### src/rtl/four_bit_serial_subtractor.sv
// Bit-serial 4-bit subtractor: D = A - B - Bin, one bit per clock, LSB first,
// through a single full-subtractor cell with a registered borrow. A
// start/busy/done handshake frames each operation; result flags are
// registered and hold until the next operation completes.
module four_bit_serial_subtractor (
    input  logic       clk,
    input  logic       rst,
    input  logic       start,
    input  logic [3:0] A,
    input  logic [3:0] B,
    input  logic       Bin,
    output logic       busy,
    output logic       done,
    output logic [3:0] D,
    output logic       Bout,
    output logic       V,
    output logic       Z
);

    typedef enum logic [1:0] {
        IDLE  = 2'd0,
        SHIFT = 2'd1,
        DONE  = 2'd2
    } state_t;

    state_t      state_q;
    logic [3:0]  a_q;
    logic [3:0]  b_q;
    logic        br_q;
    logic [3:0]  res_q;
    logic [1:0]  cnt_q;
    logic        busy_q;
    logic        done_q;
    logic [3:0]  dOut_q;
    logic        boutOut_q;
    logic        vOut_q;
    logic        zOut_q;

    logic        diffBit_d;
    logic        brNext_d;
    logic [3:0]  res_d;

    // Full-subtractor cell on the current LSBs plus the result shifted in from the MSB side
    always_comb begin
        diffBit_d = a_q[0] ^ b_q[0] ^ br_q;
        brNext_d  = (~a_q[0] & b_q[0]) | (~(a_q[0] ^ b_q[0]) & br_q);
        res_d     = {diffBit_d, res_q[3:1]};
    end

    // Control FSM, operand/result shifting and registered outputs; reset wins over start
    always_ff @(posedge clk) begin
        if (rst) begin
            state_q   <= IDLE;
            a_q       <= 4'd0;
            b_q       <= 4'd0;
            br_q      <= 1'b0;
            res_q     <= 4'd0;
            cnt_q     <= 2'd0;
            busy_q    <= 1'b0;
            done_q    <= 1'b0;
            dOut_q    <= 4'd0;
            boutOut_q <= 1'b0;
            vOut_q    <= 1'b0;
            zOut_q    <= 1'b0;
        end else begin
            case (state_q)
                IDLE: begin
                    done_q <= 1'b0;
                    if (start) begin
                        a_q     <= A;
                        b_q     <= B;
                        br_q    <= Bin;
                        cnt_q   <= 2'd0;
                        busy_q  <= 1'b1;
                        state_q <= SHIFT;
                    end
                end
                SHIFT: begin
                    a_q   <= {1'b0, a_q[3:1]};
                    b_q   <= {1'b0, b_q[3:1]};
                    br_q  <= brNext_d;
                    res_q <= res_d;
                    cnt_q <= cnt_q + 2'd1;
                    if (cnt_q == 2'd3) begin
                        busy_q    <= 1'b0;
                        done_q    <= 1'b1;
                        dOut_q    <= res_d;
                        boutOut_q <= brNext_d;
                        vOut_q    <= br_q ^ brNext_d;
                        zOut_q    <= (res_d == 4'd0);
                        state_q   <= DONE;
                    end
                end
                DONE: begin
                    done_q <= 1'b0;
                    if (start) begin
                        a_q     <= A;
                        b_q     <= B;
                        br_q    <= Bin;
                        cnt_q   <= 2'd0;
                        busy_q  <= 1'b1;
                        state_q <= SHIFT;
                    end else begin
                        state_q <= IDLE;
                    end
                end
                default: begin
                    busy_q  <= 1'b0;
                    done_q  <= 1'b0;
                    state_q <= IDLE;
                end
            endcase
        end
    end

    assign busy = busy_q;
    assign done = done_q;
    assign D    = dOut_q;
    assign Bout = boutOut_q;
    assign V    = vOut_q;
    assign Z    = zOut_q;

endmodule

### config.mk
export PLATFORM = ihp-sg13g2
export DESIGN_NAME = four_bit_serial_subtractor
export DESIGN_NICKNAME = d
export VERILOG_FILES = /design/src/rtl/four_bit_serial_subtractor.sv
export SDC_FILE = /design/constraint.sdc
export NUM_CORES = 1
export LEC_CHECK = 0
export CAP_MARGIN = 20
export CORE_AREA = 20 20 94 97
export DETAILED_ROUTE_END_ITERATION = 6
export DIE_AREA = 0 0 114 117
export DONT_BUFFER_PORTS = 1
export MAX_ROUTING_LAYER = Metal4
export PLACE_DENSITY = 0.61
export SLEW_MARGIN = 5
export SYNTH_ARGS = -nofsm -noshare
export SYNTH_HDL_FRONTEND = slang
export SYNTH_SLANG_ARGS = --single-unit
export TNS_END_PERCENT = 20
### constraint.sdc
create_clock -name clk -period 1 [get_ports clk]
set_input_delay 0.2 -clock clk [delete_from_list [all_inputs] [get_ports clk]]
set_output_delay 0.2 -clock clk [all_outputs]
set_load 0.05 [all_outputs]
==> impl_metrics.yaml <==
outcome:
  outcome: "completed"
sta:
  maxSlewHeadroom_pct: 90.51
  fin_setup_tns_ns: 0
  min_period_over_period_pct: 92.34
  fmax_mhz: 1083
  period_minus_slack_ns: 0.9234
  worstMarginPinSlew_ns: 0.2381
  finalHoldViolations: 0
  whs_ns: 0.05192
  drv_slew: 0
  clock_skew_ns: 0.003370
  rsz0062_at_grt: "false"
  setup_viol: 0
  finalWorstSetupSlack_ns: 0.07660
  drv_fanout: 0
route:
  avgRoutedWirePerCell_um: 21.69
  drt-initial-drc-count: 59
  routed_wl_um: 3601
  drc_errors: 0
  wl_metal2_um: 2008
  ant_nets: 0
  wl_metal3_um: 1556
  via_per_inst: 5.325
  vias: 884
  wl_metal4_um: 36
  drt_pre_antenna_iters: 4
synth:
  ys_top_cells_by_area: "dfrbpq_1 (58%), nor2_1 (8.2%), a21oi_1 (6.4%)"
  seq_area_frac_synth_pct: 57.65
  ys_seq_elements: 25
  synth_top_cell_by_area: "dfrbpq_1"
  synth_area_mm2: 0.002125
  yosys_warnings: 1
  synth_mux_area_share_pct: 5.124
  yosys.area_share.simple_pct: 23.66
  synth_comb_area_leader: "simple AND/OR/NAND/NOR gates"
  netlist_instances: 123
  yosysTopAreaCellShare_pct: 57.65
  synth-compound-area-share_pct: 9.474
  synthXorXnorAreaFrac_pct: 1.366
  yosys.cell_types.count: 21
  synth_ff_type: "dfrbpq_1"
  synth.avg_cell_area_um2: 17.27
setup_path:
  cp_max_fo: 8
  timing.rr.start: "state_q[0]"
  worstPathCellList: "nor2b_2 -> nand2_2 -> buf_2 -> buf_1 -> nand2_1 -> a21oi_1"
  critPathSlowestCell: "dfrbpq_1"
  cp.required_ns: 1.08
  crit_arrival_ns: 1.00
  critPathMaxStageDelay_ns: 0.21
  path_delay_family: "simple AND/OR/NAND/NOR gates"
  cp_num_buf_inv: 2
  cp-end-kind: "flip-flop"
  crit_start: "state_q[0]"
  crit_path_start_kind: "flip-flop"
  critPathKind: "flip-flop to flip-flop"
clocking:
  cts_buffers: 5
  cts_buffer_depth: 2
  cts-root-buf: "buf_4"
  cts_tree: "built"
  cts_num_sinks: 25
  clkLatencyLatePin_ns: 0.20
  cts.hold.buffers_added: 0
  cts.clk_slew.worst_paths_ns: 0.05
  htree_levels: 2
cells_and_area:
  design_area_mm2: 0.002468
  layout.cells.non_filler: 166
  fill_cells: 331
  final_core_util_pct: 46.78
  drive_gt1_share_pct: 6.024
  area_growth_pct: 16.14
  fin_nets: 177
  antenna_cells: 0
global_route:
  grt_usage_pct: 5.745
  grt_overflow: 0
  grt_first_pass_wirelength_um: 5947
  grt_pass1_vias: 981
  grt_max_degree: 26
  grt_antenna_before_repair: 0
placement:
  gp_congestion: 0.5938
  dp_slack_ns: 0.08247
  portBuffers: 0
  dp_cells: 158
  place_area_mm2: 0.002375
  post-dp-hpwl_um: 2785
run:
  cap_violations: 0
floorplan:
  initial_core_util_pct: 40.28
  core_mm2: 0.005274
  die_h_um: 117
  taps: 0
  dieArea_mm2: 0.01334
  row_count: 19
  die_w_um: 114
  ioPinCount: 21
power_and_ir_drop:
  power_density_mw_per_mm2: 808.0
  p_total_mw: 1.994
  p_leak_nw: 179.7
  vdd_ir_drop_max_v: 0.005955
worst_hold_path:
  hp-class: "primary input to flip-flop"
  worstHoldStart: "rst"
## cell families (layout without fill, tap and decap cells)
logic type,Yosys count,after routing
buffers and inverters,6,25
flip-flops,25,25
other,1,25
AND/OR/NAND/NOR,62,62
XOR/XNOR,2,2
AO/OA/AOI/OAI,21,21
multiplexers,6,6
## what timing repair did
action / 4_1_cts / 5_1_grt
setup buffers: 0 / 0
endpoints found under the setup margin: 0 / 1
resized for setup: 0 / 1
## cell usage after synthesis, types with 2 or more instances
| cell | number |
|---|---|
| mux2_1 | 6 |
| or2_1 | 3 |
| nand2_1 | 17 |
| a21oi_1 | 15 |
| a22oi_1 | 3 |
| nor2b_1 | 3 |
| nor3_1 | 8 |
| o21ai_1 | 2 |
| nand2b_1 | 2 |
| buf_1 | 5 |
| dfrbpq_1 | 25 |
| nor2_1 | 24 |
| xnor2_1 | 2 |
## area by class of cell
type                       instances  area (µm²)  area share (%)
sequential                        25        1225           49.63
multi-input combinational         91       845.5           34.26
tie                               25       181.4           7.353
timing repair buffer              17       127.0           5.147
clock buffer                       5       72.58           2.941
clock inverter                     3       16.33          0.6618
## sequential cells by signal, summed over array words and instances, names as in the netlist
register	count
res_q	3
br_q	1
a_q	4
Z	1
Bout	1
state_q	2
done	1
V	1
cnt_q	2
D	4
busy	1
b_q	4
## cells in the final DEF, fill, tap and decap left out
master,n
dfrbpq_1,25
tiehi,25
nor2_1,23
nand2_1,17
a21oi_1,15
buf_1,15
nor3_1,8
mux2_1,6
buf_4,5
nor2b_1,3
a22oi_1,3
or2_1,3
inv_1,3
nand2b_1,2
xnor2_1,2
o21ai_1,2
buf_2,2
and2_1,1
nor2b_2,1
nand2_2,1
nor2_2,1
nand3b_1,1
a221oi_1,1
or4_1,1
## worst paths after layout
path / to / slack (ns) / depth (start not counted)
max: D[0] / 0.08 / 6
min: br_q / 0.05 / 1
max reg2reg: D[0] / 0.08 / 6
min reg2reg: D[2] / 0.29 / 2
## metal layers
metal / up-vias / global-route usage [%] / share of wire [%]
Metal3: 8 / 6.410 / 43
Metal2: 386 / 10.65 / 56
Metal5: - / - / 0
Metal4: 0 / 0 / 1.0
Metal1: 490 / - / -
## power by group
part / internal, mW / switching, mW
Sequential: 1.41 / 0.0223
Clock: 0.194 / 0.223
Combinational: 0.0645 / 0.0844
Total: 1.66 / 0.330
Power figures use the tool's default switching activity.
